**src/rtl/led_display_pkg.sv**
```systemverilog
// Shared constants for the multiplexed seven-segment driver: FSM encoding and
// active-low segment patterns in {a,b,c,d,e,f,g} order.
package led_display_pkg;

  typedef logic [1:0] state_t;

  localparam state_t StIdle  = 2'd0;
  localparam state_t StGuard = 2'd1;
  localparam state_t StShow  = 2'd2;

  localparam logic [6:0] Seg0 = 7'h01;
  localparam logic [6:0] Seg1 = 7'h4F;
  localparam logic [6:0] Seg2 = 7'h12;
  localparam logic [6:0] Seg3 = 7'h06;
  localparam logic [6:0] Seg4 = 7'h4C;
  localparam logic [6:0] Seg5 = 7'h24;
  localparam logic [6:0] Seg6 = 7'h20;
  localparam logic [6:0] Seg7 = 7'h0F;
  localparam logic [6:0] Seg8 = 7'h00;
  localparam logic [6:0] Seg9 = 7'h04;
  localparam logic [6:0] SegA = 7'h08;
  localparam logic [6:0] SegB = 7'h60;
  localparam logic [6:0] SegC = 7'h31;
  localparam logic [6:0] SegD = 7'h42;
  localparam logic [6:0] SegE = 7'h30;
  localparam logic [6:0] SegF = 7'h38;

  localparam logic [6:0] SEG_BLANK = 7'h7F;

endpackage

```
**src/rtl/multi_digit_led_driver_if.sv**
```systemverilog
// Data-path and pin bundle of the LED driver. The master side supplies display
// data and masks; the slave side (the driver) produces anode/segment pins.
interface multi_digit_led_driver_if #(
  parameter int unsigned NUM_DIGITS = 4
);
  logic                      enable;
  logic [4*NUM_DIGITS-1:0]   signal_to_display;
  logic                      update;
  logic [NUM_DIGITS-1:0]     dp_mask;
  logic [NUM_DIGITS-1:0]     blank_mask;
  logic [NUM_DIGITS-1:0]     an;
  logic [6:0]                seg;
  logic                      dp;
  logic                      frame_done;

  modport master (
    output enable, signal_to_display, update, dp_mask, blank_mask,
    input  an, seg, dp, frame_done
  );

  modport slave (
    input  enable, signal_to_display, update, dp_mask, blank_mask,
    output an, seg, dp, frame_done
  );
endinterface

```
**src/rtl/led_hex_decoder.sv**
```systemverilog
// Combinational hex nibble to active-low seven-segment pattern.
module led_hex_decoder
  import led_display_pkg::*;
(
  input  logic [3:0] nibble_i,
  output logic [6:0] seg_o
);

  always_comb begin
    seg_o = SEG_BLANK;
    case (nibble_i)
      4'h0: seg_o = Seg0;
      4'h1: seg_o = Seg1;
      4'h2: seg_o = Seg2;
      4'h3: seg_o = Seg3;
      4'h4: seg_o = Seg4;
      4'h5: seg_o = Seg5;
      4'h6: seg_o = Seg6;
      4'h7: seg_o = Seg7;
      4'h8: seg_o = Seg8;
      4'h9: seg_o = Seg9;
      4'hA: seg_o = SegA;
      4'hB: seg_o = SegB;
      4'hC: seg_o = SegC;
      4'hD: seg_o = SegD;
      4'hE: seg_o = SegE;
      4'hF: seg_o = SegF;
      default: seg_o = SEG_BLANK;
    endcase
  end

endmodule

```
**src/rtl/multi_digit_led_driver.sv**
```systemverilog
// Time-multiplexed common-anode driver: descending digit scan with a dark guard
// at each slot start, and a pending/shadow pair so data only changes at frame wrap.
module multi_digit_led_driver
  import led_display_pkg::*;
#(
  parameter int unsigned NUM_DIGITS   = 4,
  parameter int unsigned DWELL_CYCLES = 16,
  parameter int unsigned BLANK_CYCLES = 2
) (
  input logic                      clk,
  input logic                      reset,
  multi_digit_led_driver_if.slave  bus
);

  localparam int unsigned IdxW  = (NUM_DIGITS > 2) ? $clog2(NUM_DIGITS) : 1;
  localparam int unsigned DwW   = (DWELL_CYCLES > 2) ? $clog2(DWELL_CYCLES) : 1;
  localparam int unsigned DataW = 4 * NUM_DIGITS;

  localparam logic [IdxW-1:0] IdxTop    = IdxW'(NUM_DIGITS - 1);
  localparam logic [DwW-1:0]  DwLast    = DwW'(DWELL_CYCLES - 1);
  localparam logic [DwW-1:0]  GuardLast = DwW'((BLANK_CYCLES > 0) ? BLANK_CYCLES - 1 : 0);
  // With no guard every slot starts straight in SHOW.
  localparam state_t          SlotStart = (BLANK_CYCLES > 0) ? StGuard : StShow;

  state_t            state_q, state_d;
  logic [IdxW-1:0]   idx_q, idx_d;
  logic [DwW-1:0]    dwell_q, dwell_d;
  logic [DataW-1:0]  shadow_q, shadow_d;
  logic [DataW-1:0]  pending_q, pending_d;
  logic              pending_valid_q, pending_valid_d;
  logic [NUM_DIGITS-1:0] an_q, an_d;
  logic [6:0]        seg_q, seg_d;
  logic              dp_q, dp_d;
  logic              frame_done_q, frame_done_d;

  logic              wrap;
  logic [3:0]        nibble;
  logic [6:0]        seg_dec;

  always_comb begin
    state_d = state_q;
    idx_d   = idx_q;
    dwell_d = dwell_q;
    wrap    = 1'b0;
    if (!bus.enable) begin
      state_d = StIdle;
      idx_d   = IdxTop;
      dwell_d = '0;
    end else begin
      case (state_q)
        StIdle: begin
          state_d = SlotStart;
          idx_d   = IdxTop;
          dwell_d = '0;
        end
        StGuard: begin
          dwell_d = dwell_q + DwW'(1);
          if (dwell_q == GuardLast) begin
            state_d = StShow;
          end
        end
        StShow: begin
          if (dwell_q == DwLast) begin
            dwell_d = '0;
            state_d = SlotStart;
            if (idx_q == '0) begin
              idx_d = IdxTop;
              wrap  = 1'b1;
            end else begin
              idx_d = idx_q - IdxW'(1);
            end
          end else begin
            dwell_d = dwell_q + DwW'(1);
          end
        end
        default: state_d = StIdle;
      endcase
    end
  end

  // A strobe on the wrap edge supersedes whatever was pending.
  always_comb begin
    shadow_d        = shadow_q;
    pending_d       = pending_q;
    pending_valid_d = pending_valid_q;
    if (state_q == StIdle) begin
      if (bus.update) begin
        shadow_d = bus.signal_to_display;
      end
    end else if (wrap) begin
      if (bus.update) begin
        shadow_d = bus.signal_to_display;
      end else if (pending_valid_q) begin
        shadow_d = pending_q;
      end
      pending_valid_d = 1'b0;
    end else if (bus.update) begin
      pending_d       = bus.signal_to_display;
      pending_valid_d = 1'b1;
    end
  end

  // Decode from next-state values so pins change on the edge entering a slot.
  always_comb begin
    nibble = '0;
    for (int i = 0; i < int'(NUM_DIGITS); i++) begin
      if (idx_d == IdxW'(i)) begin
        nibble = shadow_d[4*i +: 4];
      end
    end
  end

  led_hex_decoder u_dec (
    .nibble_i (nibble),
    .seg_o    (seg_dec)
  );

  always_comb begin
    an_d         = '1;
    seg_d        = SEG_BLANK;
    dp_d         = 1'b1;
    frame_done_d = wrap;
    if (state_d != StIdle) begin
      seg_d = seg_dec;
    end
    if (state_d == StShow) begin
      for (int i = 0; i < int'(NUM_DIGITS); i++) begin
        if (idx_d == IdxW'(i)) begin
          an_d[i] = bus.blank_mask[i];
          dp_d    = ~bus.dp_mask[i];
        end
      end
    end
  end

  always_ff @(posedge clk or negedge reset) begin
    if (!reset) begin
      state_q         <= StIdle;
      idx_q           <= IdxTop;
      dwell_q         <= '0;
      shadow_q        <= '0;
      pending_q       <= '0;
      pending_valid_q <= 1'b0;
      an_q            <= '1;
      seg_q           <= SEG_BLANK;
      dp_q            <= 1'b1;
      frame_done_q    <= 1'b0;
    end else begin
      state_q         <= state_d;
      idx_q           <= idx_d;
      dwell_q         <= dwell_d;
      shadow_q        <= shadow_d;
      pending_q       <= pending_d;
      pending_valid_q <= pending_valid_d;
      an_q            <= an_d;
      seg_q           <= seg_d;
      dp_q            <= dp_d;
      frame_done_q    <= frame_done_d;
    end
  end

  assign bus.an         = an_q;
  assign bus.seg        = seg_q;
  assign bus.dp         = dp_q;
  assign bus.frame_done = frame_done_q;

endmodule
```
**src/flat_wrapper.sv**
```systemverilog
// flat-port wrapper written by rule: the top's interface ports become plain ports
module multi_digit_led_driver_flat import led_display_pkg::*;
#(
  parameter int unsigned NUM_DIGITS   = 4,
  parameter int unsigned DWELL_CYCLES = 16,
  parameter int unsigned BLANK_CYCLES = 2
)
  (clk, reset, bus_enable, bus_signal_to_display, bus_update, bus_dp_mask, bus_blank_mask, bus_an, bus_seg, bus_dp, bus_frame_done);
  multi_digit_led_driver_if #(.NUM_DIGITS(NUM_DIGITS)) bus_i ();
  input logic clk;
  input logic reset;
  input wire logic [$bits(bus_i.enable)-1:0] bus_enable;
  input wire logic [$bits(bus_i.signal_to_display)-1:0] bus_signal_to_display;
  input wire logic [$bits(bus_i.update)-1:0] bus_update;
  input wire logic [$bits(bus_i.dp_mask)-1:0] bus_dp_mask;
  input wire logic [$bits(bus_i.blank_mask)-1:0] bus_blank_mask;
  output wire logic [$bits(bus_i.an)-1:0] bus_an;
  output wire logic [$bits(bus_i.seg)-1:0] bus_seg;
  output wire logic [$bits(bus_i.dp)-1:0] bus_dp;
  output wire logic [$bits(bus_i.frame_done)-1:0] bus_frame_done;
  assign bus_i.enable = bus_enable;
  assign bus_i.signal_to_display = bus_signal_to_display;
  assign bus_i.update = bus_update;
  assign bus_i.dp_mask = bus_dp_mask;
  assign bus_i.blank_mask = bus_blank_mask;
  assign bus_an = bus_i.an;
  assign bus_seg = bus_i.seg;
  assign bus_dp = bus_i.dp;
  assign bus_frame_done = bus_i.frame_done;
  multi_digit_led_driver #(.NUM_DIGITS(NUM_DIGITS), .DWELL_CYCLES(DWELL_CYCLES), .BLANK_CYCLES(BLANK_CYCLES)) u_core (.clk(clk), .reset(reset), .bus(bus_i));
endmodule
```
**config.mk**
```make
export PLATFORM = asap7
export DESIGN_NAME = multi_digit_led_driver_flat
export DESIGN_NICKNAME = d
export VERILOG_FILES = /design/src/rtl/led_display_pkg.sv /design/src/rtl/multi_digit_led_driver_if.sv /design/src/rtl/led_hex_decoder.sv /design/src/rtl/multi_digit_led_driver.sv /design/src/flat_wrapper.sv
export SDC_FILE = /design/constraint.sdc
export NUM_CORES = 1
export LEC_CHECK = 0
export BUFFER_PORTS_ARGS = -buffer_cell BUFx2_ASAP7_75t_R
export CAP_MARGIN = 5
export CORE_MARGIN = 1.5
export CORE_UTILIZATION = 50
export CORNER = BC
export CTS_CLUSTER_SIZE = 14
export DETAILED_ROUTE_END_ITERATION = 16
export GPL_TIMING_DRIVEN = 0
export PLACE_DENSITY = 0.79
export SLEW_MARGIN = 20
export SYNTH_ARGS = -nofsm -noshare
export SYNTH_HDL_FRONTEND = slang
export SYNTH_SLANG_ARGS = --single-unit
```
**constraint.sdc**
```tcl
# times in ps, capacitances in fF
create_clock -name clk -period 340 [get_ports clk]
set_input_delay 17 -clock clk [delete_from_list [all_inputs] [get_ports clk]]
set_output_delay 17 -clock clk [all_outputs]
set_load 0.5 [all_outputs]
```
After elaboration in Yosys (flattened, before gate mapping)
Memory sizes are Yosys's and may differ from the RTL's.
Cells that the tools add are included.

storage, ports and cells
  bits in registers = 54
  latch bits = 0
  memory bits (writable) = 0
  bits in read-only memories = 112
  input port bits = 28
  output and inout bits = 13
  logic and storage cells = 72
  memories = 1

memories
  memory            depth  bits a word  rd ports  clocked after memory_dff  write ports  RTL line               RTL
  (name not given)  16     7            1         0                         0            led_hex_decoder.sv:11  case (nibble_i)

operators by class
  $add $sub $neg = 2
  multiply operators = 0
  divide/modulo/power cells = 0
  magnitude comparators = 0
  equal/unequal tests = 9
  shift-type cells = 0
  mux-type cells = 37
  bitwise operators = 6
  reductions and logical operators = 7

operators with widths
  operator             number
  $mux 16              5
  $mux 4               7
  $mux 1               15
  $mux 2               6
  $pmux 4 s3           1
  $eq 2x2->1 const B   4
  $mux 7               1
  $logic_not 2->1      3
  $not 1->1            6
  $pmux 2 s3           1
  $add 4x1->4 const B  1
  $eq 2x1->1 const B   2
  $eq 4x1->1 const B   1
  $eq 4x4->1 const B   1
  $ne 4x1->1 const B   1
  $pmux 2 s2           1
  $reduce_bool 2->1    2
  $reduce_and 3->1     1
  $reduce_and 2->1     1
  $sub 2x1->2 const B  1

Depth between registers and ports, before layout
Gate-level depths: netlist of the first run.
An unclocked memory read counts as a cell.

  word-level depth = 13
  mapped depth = 12
  mapped depth without buffers = 9

By module
A second synthesis of the first run with hierarchy kept.

unflattened totals
  cell total of the unflattened synthesis = 413
  area, all modules = 52.765 µm²

modules (own cells, without submodules)
  module                  instances  cells an instance  area an instance (µm²)  seq. area each (µm²)
  multi_digit_led_driver  1          378                49.193                  20.470
  led_hex_decoder         1          35                 3.572                   0.000

Worst setup path before layout of the first run
No wires, ideal clock.

  path kind = flip-flop to flip-flop
  start = register u_core.dwell_q[0]
  end = register u_core.seg_q[3], in the netlist u_core.bus.seg[3]
  library setup time = 14.8 ps
  arrival time = 277.9 ps
  data required time = 325.2 ps
  setup slack = 47.3 ps
  stages on the path, launching flop included = 11
  buffers on the path = 1
  period minus slack after synthesis = 292.7 ps
  cell sequence = DFFASRHQNx1 > OR3x2 > OR3x2 > XNOR2x1 > OR2x2 > BUFx6f > AO32x1 > AOI221x1 > AND3x1 > AO21x1 > AO221x2

on the way
  elaborated cells between the ends (all ways) = 25
  those cells by class = eq/ne: 5; mux: 17; reduce/logical: 2; memory: 1

RTL lines
  element                 RTL line                       RTL
  start, declared         multi_digit_led_driver.sv:27   logic [DwW-1:0] dwell_q, dwell_d;
  start signal, assigned  multi_digit_led_driver.sv:151  dwell_q <= dwell_d;
  $eq 4x4->1 (*)          multi_digit_led_driver.sv:63   if (dwell_q == DwLast) begin
  $mux 2 (*)              multi_digit_led_driver.sv:63
  $pmux 2 s2 (*)          multi_digit_led_driver.sv:50   case (state_q)
  $mux 2 (*)              multi_digit_led_driver.sv:45   if (!bus.enable) begin
  net u_core.idx_d[0]     multi_digit_led_driver.sv:26   logic [IdxW-1:0] idx_q, idx_d;
  $logic_not 2->1         multi_digit_led_driver.sv:107  if (idx_d == IdxW'(i)) begin
  $mux 4 (3 in series)    multi_digit_led_driver.sv:107
  $mux 4 (*)              multi_digit_led_driver.sv:107
  $mem_v2 16x7 (*)        --
  $mux 7 (*)              multi_digit_led_driver.sv:123  if (state_d != StIdle) begin
  net u_core.seg_d[3]     multi_digit_led_driver.sv:32   logic [6:0] seg_q, seg_d;
  end signal, assigned    multi_digit_led_driver.sv:156  seg_q <= seg_d;
  end, declared           multi_digit_led_driver.sv:32

The timed path passes the listed nets; every way through them passes the cells marked *.
A chain may end at the register's enable or synchronous reset.

Worst setup path in the final report of the first run
Same ends and word-level chain as after synthesis.

==> key figures, run 1 <==
Drt
  • Total Routed Length: ~1000 um
  • TritonRoute pass-1 iters: 4
  • Post-route DRC: 0
  • Routed Antenna Nets: 0
  • Avg WL per Cell: 1.80 um
  • Routed via count: ~3.7k
  • Drt first-iter violations: ~120
  • Vias/cell: ~6.7

Floorplanning
  • Die W: ~13 um
  • Row cnt: 36
  • Die area: 167 sq um
  • I/O pin count: ~40
  • Chip height: 12.9 um
  • Core box area: between 90 and 100 sq um
  • Initial Util: 0.511

Timing
  • Hold Slack: 3.62 ps
  • Max-slew violation count: 0
  • RSZ-0062 raised after global routing: no
  • Worst-margin pin slew: just under 200 ps
  • Rel. slew slack: 0.389
  • Period utilization: 0.937
  • Final hold vios: 0
  • Final min period: roughly 320 ps
  • Setup violations, final: 0
  • Setup TNS: 0 ps
  • Fmax: 3140 MHz
  • Clock skew: ~5.8 ps

Synth
  • Netlist cell types: 46
  • Seq/Total Area, Yosys: 0.417
  • Post-Syn Area: 49.1 sq um
  • List of most frequent post-synthesis cells: 54 x DFFASRHQNx1, 36 x INVx1, 34 x OA21x2
  • Register bit total from synthesis: 54
  • Synth top area cells: DFFASRHQNx1 42%, OA21x2 7.1%, NAND2x1 5.3%
  • Ys Warns: 1
  • Dominant cell by count in the synthesized netlist: DFFASRHQNx1
  • Ys async rst share: 1.00
  • Synth Flop Type: DFFASRHQNx1
  • Area fraction of the dominant cell type after synthesis: 0.417
  • Syn Area/Cell: approximately 0.14 sq um
  • Biggest area consumer among synthesized cells: DFFASRHQNx1
  • Cells after synthesis: 341

Power and ir drop
  • Sw frac: 0.323
  • Register share of total power: 0.430
  • Psw: ~210 uW
  • Combinational Power Share: 0.373
  • Clock share of power: 0.197
  • Cell-internal power: around 450 uW
  • Static Leak: a little over 0.03 uW
  • VDD IR-drop max: 3570 uV
  • Power Density: around 11,000 nW/um^2

Critical path
  • Slowest cell on the critical path: DFFASRHQNx1
  • Critical path fanouts, max: 7
  • CP dominant cell by count: OR3x2
  • Cell breakdown of the critical path: OR3x2, OR3x2, XNOR2x1, OR2x2, BUFx6f, AO32x1, AOI221x1, AND3x1, AO21x1, AO221x2
  • Crit path kind: register to register
  • Req. time, crit path: approximately 370 ps
  • Crit path largest cell delay: 63 ps
  • Worst setup SP type: register
  • Crit path arrival time: roughly 350 ps
  • Critical path capture point type: register

Clock network
  • CTS sink count: between 50 and 60
  • Clock slew seen by the registers of the worst setup and hold paths: 36 ps
  • CTS Buffer Depth: 2
  • CTS tree: built
  • Worst-skew pair later-pin latency: ~44 ps
  • CTS Buf Count: 5
  • Post-cts resize count: 0
  • H-tree depth: 2
  • CTS Hold Buffers Added: 35
  • Post-CTS Setup Inserts: 0
  • Root Driver: BUFx2

Layout
  • Diodes inserted: 0
  • Layout cell share with drive strength beyond 1: 0.413
  • Synth-to-layout area growth: 22.9%
  • Final nets: about 510
  • Non-filler cells, final: 556
  • Fin util: 0.628
  • Post-layout instance area: around 60 sq um

Place
  • Dpl cells: 504
  • Dpl hpwl: approximately 730 um
  • Port Buffers: 38
  • Placed cell areas: approximately 56 sq um
  • GP Congestion: around 0.53

Flow run
  • Max-cap violation count: 0

Global routing
  • Tot GR Track Use: 0.0731
  • Global-route wire length before repair: 1620 um
  • Vias in the first global route: about 3.4k
  • Remaining Overflow, GRT: 0
  • Largest net degree at the start of global routing: 55

Hold path
  • HP Class: input pin to register

Run status
  • Status: completed
## metal layers
metal	wire length, um	share of wire	track usage
M2	374	0.37	0.171
M3	506	0.51	0.152
M4	95	0.095	0.0115
M7	0	0	0
M6	0	0	0
M5	24	0.024	0.0202
## power by group through the flow
stage	clock network [uW]	logic, uW	registers, uW
after global placement	0	232	291
after detailed placement	0	235	291
after CTS	133	244	285
after floorplan	0	198	288
final	131	247	286
after global routing	139	258	288
## worst max-delay path, delay by kind of cell (launching register included)
| kind | cells | cell delay [ps] |
|---|---|---|
| AO/OA/AOI/OAI | 4 | 89 |
| buffers and inverters | 1 | 14 |
| flip-flops | 1 | 63 |
| AND/OR/NAND/NOR | 4 | 111 |
| XOR/XNOR | 1 | 25 |
## through the flow
step | power [uW] | worst slack (ps)
floorplan | 486 | 47.3
global placement | 523 | 34.4
detailed placement | 526 | 33.2
CTS | 662 | 24.4
global route | 685 | 15.8
finish | 664 | 21.5
## kinds of logic (layout without fill, tap and decap cells)
group	after synthesis	after routing	share of synthesized area
buf+inv	58	148	0.0773
compound gates	103	103	0.252
simple gates	120	120	0.236
xor+xnor	4	4	0.0137
flops	54	54	0.417
fa+ha+maj	1	1	0.00267
other cells	1	54	0.000892
## placed cells by master (no fill, tap or decap), types with 3 or more instances in the layout
cell type / netlist / layout
AND2x2: 17 / 17
AND3x1: 16 / 16
AND4x1: 5 / 5
AO21x1: 25 / 25
AO221x1: 8 / 8
AOI221x1: 4 / 4
BUFx2: 10 / 98
BUFx6f: 7 / 7
DFFASRHQNx1: 54 / 54
INVx1: 36 / 36
NAND2x1: 30 / 30
NOR2x1: 9 / 9
NOR3x1: 4 / 4
OA211x2: 5 / 5
OA21x2: 34 / 34
OA222x2: 4 / 4
OAI21x1: 5 / 5
OAI22x1: 3 / 3
OR2x2: 6 / 6
OR3x1: 20 / 20
OR3x2: 3 / 3
TIEHIx1: 1 / 54
## flip-flops by register name, indices dropped and copies added (netlist names)
signal	cells
u_core.shadow_q	16
u_core.state_q	2
u_core.idx_q	2
u_core.bus.seg	7
u_core.bus.frame_done	1
u_core.dwell_q	4
u_core.pending_q	16
u_core.bus.dp	1
u_core.bus.an	4
u_core.pending_valid_q	1
## worst paths after layout
kind / start / to / slack [ps] / cells after the start
hold reg to reg: u_core.pending_q[3] / u_core.pending_q[3] / 49 / 2
setup reg to reg: u_core.dwell_q[0] / u_core.bus.seg[3] / 21 / 10
min in group asynchronous: reset / u_core.dwell_q[3] / 6 / 1
max in group asynchronous: reset / u_core.idx_q[0] / 260 / 1
hold / removal: bus_enable / u_core.dwell_q[0] / 4 / 4
setup / recovery: u_core.dwell_q[0] / u_core.bus.seg[3] / 21 / 10
## cell type report
cell class | count | area (sq um)
flip-flops and latches | 54 | 20.5
multi-input cells | 228 | 24.8
tie cells | 54 | 2.36
fillers | 528 | 35.8
clock buffers | 8 | 0.846
plain buffers | 20 | 2.07
repair buffers | 82 | 5.98
inverters | 38 | 1.72
well taps | 72 | 2.10
No activity file was read; power rests on OpenSTA's default activity.
==> run 2: changes to the inputs <==
--- a/config.mk
+++ b/config.mk
@@ -7,12 +7,14 @@
 export LEC_CHECK = 0
 export BUFFER_PORTS_ARGS = -buffer_cell BUFx2_ASAP7_75t_R
 export CAP_MARGIN = 5
-export CORE_MARGIN = 1.5
+export CORE_MARGIN = 1.2
 export CORE_UTILIZATION = 50
 export CORNER = BC
 export CTS_CLUSTER_SIZE = 14
 export DETAILED_ROUTE_END_ITERATION = 16
 export GPL_TIMING_DRIVEN = 0
+export HOLD_SLACK_MARGIN = 12.0
+export MAX_ROUTING_LAYER = M5
 export PLACE_DENSITY = 0.79
 export SLEW_MARGIN = 20
 export SYNTH_ARGS = -nofsm -noshare
==> key figures, run 2 (same netlist as run 1, synthesis figures left out) <==
Run status
  • Status: completed

Clock network
  • Clock slew seen by the registers of the worst setup and hold paths: 37 ps
  • CTS sink count: 54
  • H-tree depth: 2
  • CTS Hold Buffers Added: 67
  • Root Driver: BUFx2
  • Worst-skew pair later-pin latency: between 40 and 50 ps
  • CTS Buffer Depth: 2
  • CTS tree: built
  • CTS Buf Count: 5
  • Post-CTS Setup Inserts: 0
  • Post-cts resize count: 0

Timing
  • Rel. slew slack: 0.335
  • RSZ-0062 raised after global routing: no
  • Worst-margin pin slew: 213 ps
  • Clock skew: about 5 ps
  • Fmax: between 3000 and 4000 MHz
  • Max-slew violation count: 0
  • Final hold vios: 0
  • Setup TNS: 0 ps
  • Period utilization: 0.938
  • Final min period: between 300 and 400 ps
  • Setup violations, final: 0

Critical path
  • FF-to-FF path depth: 10
  • FF-to-FF Start: u_core.dwell_q[0]
  • Crit. Startpoint: u_core.dwell_q[0]
  • Crit path arrival time: 350 ps
  • Req. time, crit path: 371 ps
  • Critical path fanouts, max: 7
  • Critical path capture point type: register
  • Crit path kind: register to register
  • Reg-to-reg slack, setup: around 21 ps
  • Worst setup SP type: register

Drt
  • Total Routed Length: between 1000 and 1500 um
  • Drt first-iter violations: ~120
  • Avg WL per Cell: between 1.5 and 2 um
  • TritonRoute pass-1 iters: 4
  • DRT M2 WL: about 390 um
  • M3 WL: about 510 um
  • DR WL M4: 98 um
  • Routed via count: just under 4k
  • Vias/cell: about 6.6
  • Routed Antenna Nets: 0
  • Post-route DRC: 0

Place
  • GP Congestion: about 0.62
  • Placed cell areas: about 56 sq um
  • Dpl hpwl: between 700 and 800 um
  • Port Buffers: 38

Floorplanning
  • Row cnt: 36
  • I/O pin count: 41
  • Core box area: 95.5 sq um
  • Chip height: 12.3 um
  • Initial Util: 0.514
  • Die W: between 10 and 15 um
  • Die area: around 150 sq um

Global routing
  • Largest net degree at the start of global routing: 55
  • Remaining Overflow, GRT: 0
  • Vias in the first global route: 3,493
  • Tot GR Track Use: 0.108
  • Global-route wire length before repair: between 1500 and 2000 um

Layout
  • Post-layout instance area: around 62 sq um
  • Leading cell type in the layout, fill and taps excluded: BUFx2
  • Final nets: 539
  • Layout cell share with drive strength beyond 1: 0.445
  • Fillers: a little over 500
  • Synth-to-layout area growth: 27.2%
  • Most frequent cells in the layout: 125 x BUFx2, 54 x DFFASRHQNx1, 54 x TIEHIx1
  • Diodes inserted: 0
  • Fin util: 0.653

Hold path
  • HP Class: input pin to asynchronous set/reset pin

Power and ir drop
  • Static Leak: between 0.03 and 0.04 uW
  • Power Density: about 11,000 nW/um^2
  • VDD IR-drop max: 3780 uV

Flow run
  • Max-cap violation count: 0
-- run 2: layout make-up --
class / instances / area, sq um / share of cell area
Sequential cell: 54 / 20.5 / 0.328
Buffer: 20 / 2.07 / 0.0332
Clock inverter: 1 / 0.0729 / 0.00117
Timing Repair Buffer: 110 / 8.02 / 0.129
Tie cell: 54 / 2.36 / 0.0379
Tap cell: 72 / 2.10 / 0.0336
Clock buffer: 7 / 0.831 / 0.0133
Inverter: 38 / 1.72 / 0.0276
Multi-Input combinational cell: 228 / 24.8 / 0.397
-- run 2: power breakdown --
| part | switching (uW) | internal [uW] | leakage (uW) |
|---|---|---|---|
| logic | 120 | 144 | 0.0253 |
| clock network | 77.7 | 62.3 | 0.000723 |
| registers | 24.8 | 261 | 0.00652 |
| total | 222 | 467 | 0.0326 |
-- run 2: final timing paths --
kind,endpoint
max,u_core.bus.seg[3]
max in group asynchronous,u_core.idx_q[1]
min in group clk,u_core.shadow_q[12]
min reg2reg,u_core.pending_q[4]
max reg2reg,u_core.bus.seg[3]
min,u_core.dwell_q[2]
-- run 2: layer usage --
layer / track usage / up-vias / share of wire
M7: - / - / 0
M6: - / 0 / 0
M5: 0.0164 / 0 / 0.018
M4: 0.0156 / 18 / 0.097
M3: 0.175 / 238 / 0.50
M2: 0.195 / 2123 / 0.38
M1: - / 1477 / -
-- run 2: stage by stage --
stage          cells  hold slack [ps]  setup slack, ps  total power (uW)
2_1_floorplan    394            -8.79             47.3               486
3_3_place_gp     504             32.6             34.5               523
3_5_place_dp     504             32.6             31.2               526
4_1_cts          579             12.3             23.2               688
5_1_grt          584             12.6             14.9               712
6_report         584             7.40             21.1               690
-- run 2: critical path: stages (launching register included) --
cell and delay [ps]:
DFFASRHQNx1 63, OR3x2 35, OR3x2 32, XNOR2x1 25, OR2x2 21, BUFx6f 14, AO32x1 23, AOI221x1 35
AND3x1 23, AO21x1 12, AO221x2 20
==> run 3: changes to the inputs <==
--- a/config.mk
+++ b/config.mk
@@ -5,6 +5,7 @@
 export SDC_FILE = /design/constraint.sdc
 export NUM_CORES = 1
 export LEC_CHECK = 0
+export ABC_AREA = 1
 export BUFFER_PORTS_ARGS = -buffer_cell BUFx2_ASAP7_75t_R
 export CAP_MARGIN = 5
 export CORE_MARGIN = 1.2
==> key figures, run 3 <==
Power and ir drop
  • Combinational Power Share: 0.455
  • Static Leak: ~0.036 uW
  • Register share of total power: 0.378
  • Cell-internal power: between 400 and 500 uW
  • Sw frac: 0.427
  • Power Density: 11,100 nW/um^2
  • VDD IR-drop max: 4360 uV
  • Clock share of power: 0.167
  • Psw: 333 uW

Layout
  • Most frequent cells in the layout: 116 x BUFx2, 77 x NAND2x1, 58 x OAI21x1
  • Fin util: 0.628
  • Final nets: around 630
  • Synth-to-layout area growth: 23.0%
  • Diodes inserted: 0
  • Non-filler cells, final: between 600 and 700
  • Layout cell share with drive strength beyond 1: 0.306
  • Post-layout instance area: ~70 sq um
  • Leading cell type in the layout, fill and taps excluded: BUFx2

Drt
  • Drt first-iter violations: 132
  • Vias/cell: 6.18
  • Top sig layer: M5
  • Routed via count: roughly 4.2k
  • DR WL M4: 89 um
  • Routed Antenna Nets: 0
  • TritonRoute pass-1 iters: 4
  • Total Routed Length: around 1200 um
  • DRT M2 WL: roughly 420 um
  • Avg WL per Cell: 1.72 um
  • Post-route DRC: 0
  • M3 WL: 632 um

Synth
  • Register bit total from synthesis: between 50 and 60
  • Ys async rst share: 1.00
  • Synth top area cells: DFFASRHQNx1 36%, OAI21x1 12%, NAND2x1 12%
  • Biggest area consumer among synthesized cells: DFFASRHQNx1
  • Dominant cell by count in the synthesized netlist: NAND2x1
  • Cells after synthesis: ~440
  • Post-Syn Area: 57.2 sq um
  • List of most frequent post-synthesis cells: 77 x NAND2x1, 58 x OAI21x1, 54 x DFFASRHQNx1
  • Synth Flop Type: DFFASRHQNx1
  • Syn Area/Cell: ~0.13 sq um
  • Netlist cell types: 32
  • Seq/Total Area, Yosys: 0.358
  • Area fraction of the dominant cell type after synthesis: 0.358
  • Ys Warns: 1

Clock network
  • CTS tree: built
  • Root Driver: BUFx4
  • Clock slew seen by the registers of the worst setup and hold paths: 26 ps
  • CTS Buf Count: 5
  • H-tree depth: 2
  • CTS Buffer Depth: 2
  • Worst-skew pair later-pin latency: around 47 ps
  • Post-cts resize count: 0
  • CTS sink count: 54
  • Post-CTS Setup Inserts: 0

Timing
  • RSZ-0062 raised after global routing: no
  • Rel. slew slack: 0.358
  • Setup violations, final: 0
  • Fmax: about 3300 MHz
  • Clock skew: 4.80 ps
  • Max-slew violation count: 0
  • Period utilization: 0.905
  • Final hold vios: 0
  • Worst-margin pin slew: between 200 and 250 ps
  • Final min period: roughly 310 ps
  • Setup TNS: 0 ps
  • Hold Slack: around 10 ps

Critical path
  • Crit path arrival time: about 340 ps
  • Critical path fanouts, max: 8
  • Worst setup SP type: register
  • Req. time, crit path: approximately 370 ps
  • FF-to-FF path depth: 14
  • Critical path capture point type: register
  • Crit path kind: register to register

Flow run
  • Max-cap violation count: 0

Place
  • Placed cell areas: approximately 65 sq um
  • Dpl cells: 612
  • Dpl hpwl: approximately 870 um
  • GP Congestion: ~0.65
  • Port Buffers: 39

Floorplanning
  • Die W: between 10 and 15 um
  • I/O pin count: between 40 and 50
  • Die area: between 150 and 200 sq um
  • Chip height: roughly 13 um
  • Row cnt: 39
  • Core box area: approximately 110 sq um
  • Initial Util: 0.511

Global routing
  • Largest net degree at the start of global routing: 55
  • Remaining Overflow, GRT: 0
  • Vias in the first global route: around 4.3k
  • Global-route wire length before repair: about 2000 um
  • Tot GR Track Use: 0.115

Hold path
  • HP Class: input pin to asynchronous set/reset pin

Run status
  • Status: completed
run 3: area by class of cell:
| cell class | count | area [sq um] |
|---|---|---|
| sequential | 54 | 20.5 |
| tap | 78 | 2.27 |
| clock inverter | 3 | 0.496 |
| clock buffer | 5 | 0.510 |
| inverter | 58 | 2.71 |
| buffer | 19 | 1.78 |
| timing repair buffer | 104 | 7.58 |
| fill | 606 | 41.6 |
| multi-input combinational | 310 | 32.2 |
| tie | 54 | 2.36 |
run 3: logic make-up after synthesis:
family                 count (synthesis)  synth area share
buffers and inverters                 77            0.0785
other                                  1          0.000765
AO/OA/AOI/OAI                        135             0.260
AND/OR/NAND/NOR                      175             0.302
flip-flops                            54             0.358
run 3: worst paths after layout:
| check | start | endpoint | slack (ps) |
|---|---|---|---|
| worst min register to register | u_core.shadow_q[7] | u_core.shadow_q[7] | 57 |
| min in group clk | bus_signal_to_display[7] | u_core.shadow_q[7] | 12 |
| max in group asynchronous | reset | u_core.bus.an[1] | 261 |
| worst max-delay path | u_core.dwell_q[0] | u_core.bus.seg[1] | 32 |
| worst max register to register | u_core.dwell_q[0] | u_core.bus.seg[1] | 32 |
| worst min-delay path | reset | u_core.dwell_q[3] | 10 |
run 3: stage by stage:
step	worst slack [ps]	total power, uW
after CTS	33.8	781
after global placement	42.3	620
after floorplan	65.7	574
final	32.4	781
after detailed placement	39.8	625
after global routing	22.1	810
run 3: timing repair:
action	in CTS	in global routing
endpoints found under the hold margin	42	0
hold buffers	65	0
setup endpoints to repair	0	0
run 3: power by group through the flow:
| stage | Sequential [uW] | Combinational (uW) | Clock, uW |
|---|---|---|---|
| after detailed placement | 302 | 324 | 0 |
| final | 295 | 355 | 131 |
| after floorplan | 297 | 277 | 0 |
| after global routing | 298 | 374 | 138 |
| after CTS | 295 | 355 | 131 |
| after global placement | 300 | 319 | 0 |
run 3: layer usage:
metal | up-vias | global-route usage
M2 | 2308 | 0.191
M1 | 1687 | -
M5 | 0 | 0.0190
M3 | 204 | 0.200
M4 | 37 | 0.0168
M7 | - | -
M6 | 0 | -
run 3: worst max-delay path, stage by stage (launching register included):
cell	delay (ps)
DFFASRHQNx1	61
NOR2x2	19
NAND3x1	32
NAND2x2	11
NAND2x2	20
INVx3	12
NAND2x2	15
INVx2	15
NAND2x1	17
NAND2x2	9
NOR2x2	19
AOI21x1	21
INVx2	15
NAND3x1	9
NAND2x1	11
